File: src/rtl/instr_sequencer.sv
// rtl/instr_sequencer.sv - fetch/decode/issue sequencer with program counter and halt/illegal detection
module instr_sequencer #(
    parameter int ADDR_W = 8,
    parameter int IMM_W  = 8
) (
    input  logic                clk,
    input  logic                rst_n,
    input  logic                start,
    input  logic [ADDR_W-1:0]   start_addr,
    output logic                imem_rd,
    output logic [ADDR_W-1:0]   imem_addr,
    input  logic [6+IMM_W-1:0]  imem_rdata,
    output logic [5:0]          opcode,
    output logic [IMM_W-1:0]    imm,
    output logic                instr_valid,
    input  logic                instr_ready,
    output logic [ADDR_W-1:0]   pc,
    output logic                busy,
    output logic                done,
    output logic                error
);

    localparam int IW = 6 + IMM_W;
    localparam logic [5:0] OP_HALT = 6'b111111;

    typedef enum logic [2:0] {
        S_IDLE,
        S_FETCH,
        S_WAIT,
        S_ISSUE,
        S_DONE
    } state_t;

    state_t            state_q, state_d;
    logic [ADDR_W-1:0] pc_q, pc_d;
    logic [IW-1:0]     ir_q, ir_d;
    logic              done_q, done_d;
    logic              error_q, error_d;
    logic [5:0]        rd_op;

    assign rd_op = imem_rdata[IW-1 -: 6];

    always_ff @(posedge clk) begin
        if (!rst_n) begin
            state_q <= S_IDLE;
            pc_q    <= '0;
            ir_q    <= '0;
            done_q  <= 1'b0;
            error_q <= 1'b0;
        end else begin
            state_q <= state_d;
            pc_q    <= pc_d;
            ir_q    <= ir_d;
            done_q  <= done_d;
            error_q <= error_d;
        end
    end

    always_comb begin
        state_d = state_q;
        pc_d    = pc_q;
        ir_d    = ir_q;
        done_d  = done_q;
        error_d = error_q;
        case (state_q)
            S_IDLE, S_DONE: begin
                if (start) begin
                    pc_d    = start_addr;
                    done_d  = 1'b0;
                    error_d = 1'b0;
                    state_d = S_FETCH;
                end
            end
            S_FETCH: state_d = S_WAIT;
            S_WAIT: begin
                ir_d = imem_rdata;
                // Only opcodes 0..7 are implemented by the controller.
                if (rd_op[5:3] == 3'b000) begin
                    state_d = S_ISSUE;
                end else begin
                    state_d = S_DONE;
                    done_d  = 1'b1;
                    error_d = (rd_op != OP_HALT);
                end
            end
            S_ISSUE: begin
                if (instr_ready) begin
                    pc_d    = pc_q + ADDR_W'(1);
                    state_d = S_FETCH;
                end
            end
            default: state_d = S_IDLE;
        endcase
    end

    assign instr_valid = (state_q == S_ISSUE);
    assign opcode      = instr_valid ? ir_q[IW-1 -: 6] : 6'b000000;
    assign imm         = instr_valid ? ir_q[IMM_W-1:0] : '0;
    assign imem_rd     = (state_q == S_FETCH);
    assign imem_addr   = pc_q;
    assign pc          = pc_q;
    assign busy        = (state_q == S_FETCH) || (state_q == S_WAIT) || (state_q == S_ISSUE);
    assign done        = done_q;
    assign error       = error_q;

endmodule

File: config.mk
export PLATFORM = asap7
export DESIGN_NAME = instr_sequencer
export DESIGN_NICKNAME = d
export VERILOG_FILES = /design/src/rtl/instr_sequencer.sv
export SDC_FILE = /design/constraint.sdc
export NUM_CORES = 1
export LEC_CHECK = 0
export BUFFER_PORTS_ARGS = -buffer_cell BUFx2_ASAP7_75t_R
export CAP_MARGIN = 20
export CORE_MARGIN = 1.2
export CORE_UTILIZATION = 52
export CORNER = WC
export CTS_BUF_LIST = BUFx8_ASAP7_75t_R
export DETAILED_ROUTE_END_ITERATION = 16
export HOLD_SLACK_MARGIN = 12.0
export PLACE_DENSITY = 0.86
export SYNTH_ARGS = -nofsm -noshare
export SYNTH_HDL_FRONTEND = slang
export SYNTH_SLANG_ARGS = --single-unit
File: constraint.sdc
# times in ps, capacitances in fF
create_clock -name clk -period 545 [get_ports clk]
set_input_delay 109 -clock clk [delete_from_list [all_inputs] [get_ports clk]]
set_output_delay 109 -clock clk [all_outputs]
set_load 5 [all_outputs]
== Yosys cells after proc, flatten, opt, wreduce, memory -nomap -nowiden ==
Cells that the tools add are included.
W data, S select, Z words.
Word-level totals
  flip-flop bits (word level): 27
  input port bits: 26
  output and inout bits: 35
  logic and storage cells: 38
Cells by class
  add/subtract/negate cells: 1
  eq/ne operators: 8
  mux-type cells: 14
  reduce and logical (&&, ||, !) cells: 10
Operator list (count)
  $mux W8: 3
  $pmux W8 S2: 1
  $pmux W3 S4: 1
  $mux W3: 3
  $add A8 B1 Y8 const B: 1
  $eq A3 B2 Y1 const B: 2
  $logic_not A3 Y1: 2
  $mux W6: 1
  $ne A6 B6 Y1 const B: 1
  $reduce_and A3 Y1: 2
  $ne A2 B2 Y1 const B: 2
  $pmux W1 S2: 2
  $reduce_bool A2 Y1: 2
  $eq A3 B1 Y1 const B: 1
  $eq A3 B3 Y1 const B: 1
  $mux W1: 3
  $logic_or A1 B1 Y1: 2
  $ne A2 B1 Y1 const B: 1
  $reduce_and A2 Y1: 1
  $reduce_or A2 Y1: 1

== Logic depth before layout (Yosys ltp) ==
Gate-level depths: netlist (run 1).
  depth in word-level cells: 4
  depth in mapped cells: 7
  depth with buffers taken out: 6

== Least setup slack after synthesis (run 1) ==
OpenSTA, ideal clock, no wires.
  kind: flip-flop to output port
  from: register state_q[2]
  to: output imm[0]
  arrival: 363.1 ps
  data required time: 436.0 ps
  setup slack: 72.9 ps
  cell stages (with the launch flop): 6
  path buffers: 2
  cells stage by stage: DFFHQNx1 INVx1 OR3x1 BUFx2 BUFx2 NOR2x1
Between the ends
  word-level cells in the longest chain between the ends: 2
RTL lines
  start, declared: RTL line 34  | state_t state_q, state_d;
  start signal, assigned: RTL line 51  | state_q <= state_d;
  $eq A3 B2 Y1: RTL line 96  | assign instr_valid = (state_q == S_ISSUE);
  $mux W8: RTL line 98  | assign imm = instr_valid ? ir_q[IMM_W-1:0] : '0;
  end, declared: RTL line 14  | output logic [IMM_W-1:0] imm,
Every way passes these cells.

== Final worst setup path (run 1) ==
  from: register state_q[2]
  to: output imm[2]
Same word-level chain as after synthesis.

==> results.cfg, run 1 <==
[placed_design]
gp_congestion = 0.5018
placement_cell_area_sq_um = 25.31
detailed_place_hpwl_um = 327.9
placed_cells = 261
buffer_ports.inserted = 60

[setup_path]
critical_path_buf_inv_count = 3
timing.critical_path.slowest_stage_cell = DFFHQNx1
r2r_end = imem_addr[7]$_SDFFE_PN0P_
reg2reg_slack_ps = 129
cp_cell_sequence = INVx1 > OR3x1 > BUFx2 > NOR2x1 > BUFx2
critical_path_peak_fanout = 20
depth_of_the_most_critical_reg_to_reg_path = 7
worstPathArrival_ps = 398
crit_family = buffers and inverters
required_ps = 436
crit-reg2reg-launch = state_q[2]$_SDFFE_PN0P_
timing_worst_setup_path_type = register to primary output
worstSetupEndpointType = primary output
cp_slowest_stage_delay_ps = 104
critical_path_start_type = register
timing.critical_path.from = state_q[2]$_SDFFE_PN0P_
cell_mode_on_critical_path = BUFx2

[clocking]
cts_tree = built
cts.hold.buffers_added = 0
cts_post_setup_buffers_inserted = 0
cts_root_buf = BUFx8
clk_pin_slew_ps = 28
worst_skew_pair.late_latency_ps = 66
clk_path_buf_depth = 2
post_cts_resized = 0
h-tree-depth = 1
tritoncts.num_buffers = 3
clk_sink_count = 27

[finish]
num-nets-final = 246
stdcell_area_sq_um = 25.92
fin_cells = 265
antenna_cells = 0
commonest_cells_after_routing_fill_and_taps_aside = BUFx2 (62), DFFHQNx1 (27), OA211x2 (19)
most_common_library_cell_in_the_layout_ignoring_fill_and_taps = BUFx2
post_route_cells_drive_above_1_share_pct = 47.03
areaGrowthSynthToFinish_pct = 16.36
fillCellCount = 240

[logic_synthesis]
synthesis.area_per_instance_sq_um = 0.1173
synth_cells = 190
synth-warning-count = 1
syn-cell-area_sq_um = 22.28
yosysUniqueCellTypes = 25
syn-num-nets = 216
synth_seq_area_share_pct = 35.34
synth_seq_cells = 27

[detailed_routing]
drt_first_pass_iters = 2
detail-route-antenna-nets = 0
route.m4.wl_um = 42
drt-vias-per-instance = 6.060
wirelength_um = 405
m3_wirelength_um = 182
drt-initial-drc-count = 18
detail_route.wirelength.m2_um = 141
wire_per_inst_um = 1.528
detail_route.drc_violations = 0
detailroute.via_count = 1606

[pwr]
power.leakage_nw = 334.9
ir_drop_mv = 2.058
total_power_consumption_of_the_routed_design_mw = 0.1189
powerDensity_nw_per_um2 = 4587

[sta]
maxSlewViolCount = 0
finalSetupTns_ps = 0
slew_headroom_pct = 57.43
max_slew.worst_pin.slew_ps = 136.2
grt_setup_unrepaired = false
hold_ws_ps = 91.31
max_clock_skew_ps = 3.196
report.final.setup_viol = 0
timing_hold_violations_final = 0
fmax_mhz = 1973
final_period_minus_worst_setup_slack_ps = 506.9
layout_worst_path_cycle_share_pct = 93.02

[hold_path]
hold_class = primary input to register
min-delay-start = imem_rdata[3]
worstHoldPathCells = 2
min_delay_worst_endpoint = ir_q[3]$_SDFFE_PN0P_

[global_route]
global_route.overflow_total = 0
grtUsageTotal_pct = 6.280
maximum_number_of_pins_on_one_net_before_global_route_repair = 29
via_count_of_the_first_global_routing_pass = 1579
grt_pass1_wl_um = 646

[die]
floorplan.die_area_sq_um = 80.01
dieHeight_um = 8.945
fp-row-count = 23
die_width_um = 8.945
core_region_area_sq_um = 40.24
design.portCount = 61
initial_core_util_pct = 55.36

[outcome]
run_status = finished, final reports clean

[flow_run]
max-cap-violations = 0
registers in the layout, summed over array words and instances, names as in the netlist:
signal     cells
done           1
imem_addr      8
state_q        3
ir_q          14
error          1
how the worst max path moves through the flow:
stage                   to  slack [ps]  cells past startpoint
finish              imm[2]          38                      5
global route        imm[7]          23                      5
CTS                 imm[7]          39                      5
detailed placement  imm[7]         116                      5
global placement    imm[0]         120                      5
floorplan           imm[0]          73                      5
Yosys cell counts (all sizes together):
master / instances / area (sq um)
AO32: 4 / 0.4666
OR2: 2 / 0.1750
AND3: 6 / 0.5249
AOI21: 3 / 0.3499
AND2: 7 / 0.6707
OAI22: 2 / 0.2916
OAI21: 1 / 0.1166
NOR2: 18 / 1.575
NAND2: 16 / 1.400
DFFHQN: 27 / 7.873
OR3: 6 / 0.5249
AND4: 1 / 0.1021
AO22: 3 / 0.3937
OA21: 6 / 0.6124
AO21: 12 / 1.064
INV: 17 / 0.8019
OR4: 2 / 0.2041
BUF: 38 / 2.916
OA211: 19 / 2.216
cells by family after synthesis:
| family | Yosys count | share of synthesized area [%] |
|---|---|---|
| flip-flops | 27 | 35.34 |
| AO/OA/AOI/OAI | 50 | 24.74 |
| AND/OR/NAND/NOR | 58 | 23.23 |
| buffers and inverters | 55 | 16.69 |
cell type report:
| cell class | count | area [sq um] | share of cell area (%) |
|---|---|---|---|
| multi-input combinational | 108 | 10.69 | 41.23 |
| inverter | 17 | 0.8019 | 3.093 |
| sequential | 27 | 7.873 | 30.37 |
| timing repair buffer | 63 | 4.607 | 17.77 |
| tap | 46 | 1.341 | 5.174 |
| clock inverter | 1 | 0.08748 | 0.3375 |
| clock buffer | 3 | 0.5249 | 2.025 |
power breakdown:
| group | internal (mW) | leakage, nW | switching [mW] |
|---|---|---|---|
| registers | 0.0529 | 72.3 | 0.00367 |
| logic | 0.0146 | 251 | 0.0171 |
| clock network | 0.0155 | 11.3 | 0.0148 |
worst reg2reg max path: cells and delay by family (launching register included):
kind	cells	stage delay (ps)
AOI/OAI and AO/OA	2	89
and+or+nand+nor	2	85
DFF	1	104
buffers and inverters	3	121
per-layer routing:
metal | global-route usage, % | part of all wire (%)
M2 | 12.28 | 35
M3 | 12.31 | 45
M4 | 2.294 | 10
M5 | 4.020 | 9.6
M6 | 0 | 0
M7 | 0 | 0
per-stage QoR:
step / setup slack (ps) / utilization [%]
after floorplan: 72.87 / -
after global placement: 120.0 / 62.90
after CTS: 39.07 / 64.42
after detailed placement: 115.6 / 62.90
final: 38.06 / 64.42
after global routing: 22.67 / 64.42
Note: power is estimated with default switching activity, not from simulation.
==> run 2: changes to the inputs <==
REMOVE_ABC_BUFFERS = 1   (was default)
==> run 2 against run 1 <==
- clock skew fell by 0.073 ps
- routed wire length increased by 4.7%
- via count is 2.1% higher
- design area is 0.17% lower
- register-to-register slack better by 12 ps
- setup slack worse by 6.2 ps
- die area is the same
- fmax is 1.2% lower
- clock-buffer cell count stayed put
- critical endpoint is now imm[4]
- largest power group unchanged
==> results.cfg, run 2 (synthesis results as in run 1) <==
[finish]
areaGrowthSynthToFinish_pct = 16.17
area.sequential_sq_um = 7.873
stdcell_area_sq_um = 25.88
commonest_cells_after_routing_fill_and_taps_aside = BUFx2 (62), DFFHQNx1 (27), OA211x2 (19)
post_route_cells_drive_above_1_share_pct = 46.58
number_of_flip_flops_under_the_largest_register_name = 14
largest_register = ir_q
fillCellCount = 221
num-nets-final = 246
most_common_library_cell_in_the_layout_ignoring_fill_and_taps = BUFx2
antenna_cells = 0
multi_input_comb_area_sq_um = 10.69

[clocking]
clk_pin_slew_ps = 27
clk_sink_count = 27
post_cts_resized = 0
cts.hold.buffers_added = 0
cts_post_setup_buffers_inserted = 0
clk_path_buf_depth = 2
worst_skew_pair.late_latency_ps = 65
cts_tree = built
tritoncts.num_buffers = 3
h-tree-depth = 1
cts_root_buf = BUFx8

[global_route]
global_route.overflow_total = 0
grt_pass1_wl_um = 681
via_count_of_the_first_global_routing_pass = 1567
maximum_number_of_pins_on_one_net_before_global_route_repair = 31
grtUsageTotal_pct = 6.544

[detailed_routing]
detail-route-antenna-nets = 0
wire_per_inst_um = 1.600
drt-vias-per-instance = 6.189
drt_first_pass_iters = 4
detail_route.drc_violations = 0
drt-initial-drc-count = 40
detailroute.via_count = 1640
wirelength_um = 424

[sta]
timing_hold_violations_final = 0
slew_headroom_pct = 42.13
fmax_mhz = 1949
maxSlewViolCount = 0
layout_worst_path_cycle_share_pct = 94.16
max_slew.worst_pin.slew_ps = 185.2
finalSetupTns_ps = 0
hold_ws_ps = 92.42
final_period_minus_worst_setup_slack_ps = 513.2
grt_setup_unrepaired = false
report.final.setup_viol = 0
max_clock_skew_ps = 3.123
setup_ws_ps = 31.82

[pwr]
total_power_consumption_of_the_routed_design_mw = 0.1175
power.leakage_nw = 334.0
powerDensity_nw_per_um2 = 4539
ir_drop_mv = 1.956

[die]
die_width_um = 8.945
fp-row-count = 23
floorplan.die_area_sq_um = 80.01
initial_core_util_pct = 55.36
core_region_area_sq_um = 40.24
dieHeight_um = 8.945
design.portCount = 61

[hold_path]
hold_class = primary input to register
min-delay-start = imem_rdata[4]
min_delay_worst_endpoint = ir_q[4]$_SDFFE_PN0P_
worstHoldPathCells = 2

[placed_design]
detailed_place_hpwl_um = 328
buffer_ports.inserted = 60
gp_congestion = 0.4995
placement_cell_area_sq_um = 25.31
preCtsSetupSlack_ps = 109.4

[setup_path]
required_ps = 436
reg2reg_slack_ps = 141
timing_worst_setup_path_type = register to primary output
crit-reg2reg-launch = state_q[2]$_SDFFE_PN0P_
worstSetupEndpointType = primary output
critical_path_peak_fanout = 14
worstPathArrival_ps = 404
depth_of_the_most_critical_reg_to_reg_path = 6
r2r_end = imem_addr[6]$_SDFFE_PN0P_
critical_path_start_type = register

[outcome]
run_status = finished, final reports clean

[flow_run]
max-cap-violations = 0
run 2: changes by cell type in the layout (fill, tap and decap cells not counted):
cell   delta
INVx1     +1
INVx4     -1
run 2: power breakdown:
| part | switching [mW] | total, mW | leakage [nW] | internal (mW) |
|---|---|---|---|---|
| clock network | 0.0135 | 0.0285 | 10.3 | 0.0150 |
| logic | 0.0172 | 0.0322 | 251 | 0.0147 |
| registers | 0.00376 | 0.0567 | 72.3 | 0.0529 |
| total | 0.0345 | 0.117 | 334 | 0.0826 |
run 2: worst max-delay path, stage by stage (launching register included):
cell and delay [ps]:
DFFHQNx1 105, INVx1 29, OR3x1 66, BUFx3 65, NOR2x1 24, BUFx2 47
run 2: how the worst max path moves through the flow:
stage | startpoint | to | slack (ps) | cells after the start
6_report | state_q[2]$_SDFFE_PN0P_ | imm[4] | 32 | 5
5_1_grt | state_q[2]$_SDFFE_PN0P_ | imm[4] | 15 | 5
4_1_cts | state_q[2]$_SDFFE_PN0P_ | imm[4] | 35 | 5
3_5_place_dp | state_q[2]$_SDFFE_PN0P_ | imm[2] | 109 | 5
3_3_place_gp | state_q[2]$_SDFFE_PN0P_ | imm[6] | 114 | 5
2_1_floorplan | state_q[2]$_SDFFE_PN0P_ | imem_addr[0]$_SDFFE_PN0P_ | -3 | 6
run 2: area by class of cell:
cell class                 instances  area share, %
sequential                        27          30.42
inverter                          17          3.099
multi-input combinational        108          41.30
timing repair buffer              63          17.80
clock buffer                       3          2.028
tap                               46          5.183
clock inverter                     1         0.1690
run 2: stage by stage:
| step | std cells | utilization [%] |
|---|---|---|
| finish | 265 | 64.31 |
| global route | 265 | 64.31 |
| CTS | 265 | 64.31 |
| detailed placement | 261 | 62.90 |
| global placement | 261 | 62.90 |
| floorplan | 152 | - |
run 2: per-layer routing:
metal | global-route usage (%) | vias to the layer above | wire length, um
M1 | - | 672 | -
M2 | 14.78 | 831 | 162
M3 | 11.51 | 117 | 179
M4 | 3.806 | 20 | 66
M5 | 2.173 | 0 | 15
M6 | 0 | 0 | 0
M7 | 0 | - | 0
==> run 3: changes to the inputs <==
CORE_ASPECT_RATIO = 1.5   (was default)
==> run 3 against run 2 <==
- setup slack got worse by 9.0 ps
- non-clock buffer count unchanged
- first-iteration DRC count decreased by 63%
- clock skew decreased by 0.37 ps
- final cell count increased by 4.5%
- hold slack got worse by 1.4 ps
- sequential share of layout area decreased by 0.52 points
- fmax decreased by 1.7%
- core utilization decreased by 0.76 points
- design area increased by 1.7%
==> results.cfg, run 3 (synthesis results as in run 1) <==
[setup_path]
timing.critical_path.slowest_stage_cell = DFFHQNx1
timing_worst_setup_path_type = register to primary output
cp_cell_sequence = INVx1 > OR3x1 > BUFx3 > NOR2x1 > BUFx2
worstSetupEndpointType = primary output
critical_path_start_type = register
worstPathArrival_ps = 413
cp_slowest_stage_delay_ps = 103
critical_path_peak_fanout = 12
required_ps = 436

[clocking]
h-tree-depth = 1
clk_path_buf_depth = 2
cts.hold.buffers_added = 0
post_cts_resized = 0
worst_skew_pair.late_latency_ps = 65
cts_post_setup_buffers_inserted = 0
clk_pin_slew_ps = 27
tritoncts.num_buffers = 3
clk_sink_count = 27
cts_root_buf = BUFx8
cts_tree = built

[sta]
maxSlewViolCount = 0
report.final.setup_viol = 0
slew_headroom_pct = 58.18
max_clock_skew_ps = 2.749
setup_ws_ps = 22.82
timing_hold_violations_final = 0
fmax_mhz = 1915
max_slew.worst_pin.slew_ps = 133.8
hold_ws_ps = 91.02
final_period_minus_worst_setup_slack_ps = 522.2
grt_setup_unrepaired = false
layout_worst_path_cycle_share_pct = 95.81

[finish]
fillCellCount = 253
most_common_library_cell_in_the_layout_ignoring_fill_and_taps = BUFx2
commonest_cells_after_routing_fill_and_taps_aside = BUFx2 (60), DFFHQNx1 (27), OA211x2 (19)
post_route_cells_drive_above_1_share_pct = 47.03
stdcell_area_sq_um = 26.33
areaGrowthSynthToFinish_pct = 18.20
number_of_flip_flops_under_the_largest_register_name = 14
num-nets-final = 246
fin_util_pct = 63.55
antenna_cells = 0
largest_register = ir_q
fin_cells = 277

[pwr]
ir_drop_mv = 2.691
powerDensity_nw_per_um2 = 4489
power.leakage_nw = 337.9

[global_route]
via_count_of_the_first_global_routing_pass = 1564
grt_pass1_wl_um = 680
maximum_number_of_pins_on_one_net_before_global_route_repair = 31
global_route.overflow_total = 0
grtUsageTotal_pct = 6.205

[die]
dieHeight_um = 10.42
floorplan.die_area_sq_um = 80.66
design.portCount = 61
initial_core_util_pct = 53.76
die_width_um = 7.744
core_region_area_sq_um = 41.44
fp-row-count = 29

[detailed_routing]
wire_per_inst_um = 1.523
drt_first_pass_iters = 2
wirelength_um = 422
detailroute.via_count = 1618
highest-signal-layer = M5
drt-vias-per-instance = 5.841
detail-route-antenna-nets = 0
detail_route.wirelength.m2_um = 158
drt-initial-drc-count = 15
m3_wirelength_um = 192
detail_route.drc_violations = 0
route.m4.wl_um = 56

[placed_design]
detailed_place_hpwl_um = 329.3
preCtsSetupSlack_ps = 96.98
placed_cells = 273
placement_cell_area_sq_um = 25.75
gp_congestion = 0.4876
buffer_ports.inserted = 60

[flow_run]
max-cap-violations = 0

[outcome]
run_status = finished, final reports clean

[hold_path]
hold_class = primary input to register
-- run 3: cell types whose count changed in the layout (fill, tap and decap cells not counted) --
| cell | delta |
|---|---|
| INVx1 | -1 |
| BUFx6f | +1 |
| BUFx3 | +1 |
| INVx2 | +1 |
| BUFx2 | -2 |
-- run 3: final timing paths --
kind	from	to	slack, ps	depth (start not counted)
worst max-delay path	state_q[2]$_SDFFE_PN0P_	opcode[0]	23	5
worst min-delay path	imem_rdata[4]	ir_q[4]$_SDFFE_PN0P_	91	2
worst max register to register	state_q[2]$_SDFFE_PN0P_	imem_addr[6]$_SDFFE_PN0P_	135	6
worst min register to register	error$_SDFFE_PN0P_	error$_SDFFE_PN0P_	100	2
-- run 3: layout make-up --
type / count / area, sq um / share of cell area [%]
Inverter: 17 / 0.8019 / 3.045
Clock buffer: 3 / 0.5249 / 1.993
Timing Repair Buffer: 63 / 4.695 / 17.83
Clock inverter: 1 / 0.05832 / 0.2215
Tap cell: 58 / 1.691 / 6.423
Sequential cell: 27 / 7.873 / 29.90
Multi-Input combinational cell: 108 / 10.69 / 40.59
-- run 3: per-layer routing --
layer | vias to the layer above | track usage, %
M1 | 672 | -
M6 | 0 | 0
M5 | 0 | 1.576
M3 | 87 | 12.01
M4 | 17 | 3.892
M2 | 842 | 12.93
M7 | - | 0
-- run 3: metrics by stage --
stage | total power [mW] | setup TNS, ps
global placement | 0.09041 | 0
floorplan | 0.08172 | -9.342
finish | 0.1182 | 0
CTS | 0.1188 | 0
detailed placement | 0.09065 | 0
global route | 0.1213 | 0
-- run 3: critical path, delay by kind of cell, from the launching register on --
family,cells,cell delay [ps]
and+or+nand+nor,2,105
buffers and inverters,3,137
DFF,1,103
-- run 3: power breakdown --
| group | internal (mW) | total, mW | switching, mW |
|---|---|---|---|
| combinational | 0.0148 | 0.0323 | 0.0173 |
| sequential | 0.0529 | 0.0567 | 0.00377 |
| clock | 0.0151 | 0.0292 | 0.0141 |
| total | 0.0828 | 0.118 | 0.0351 |
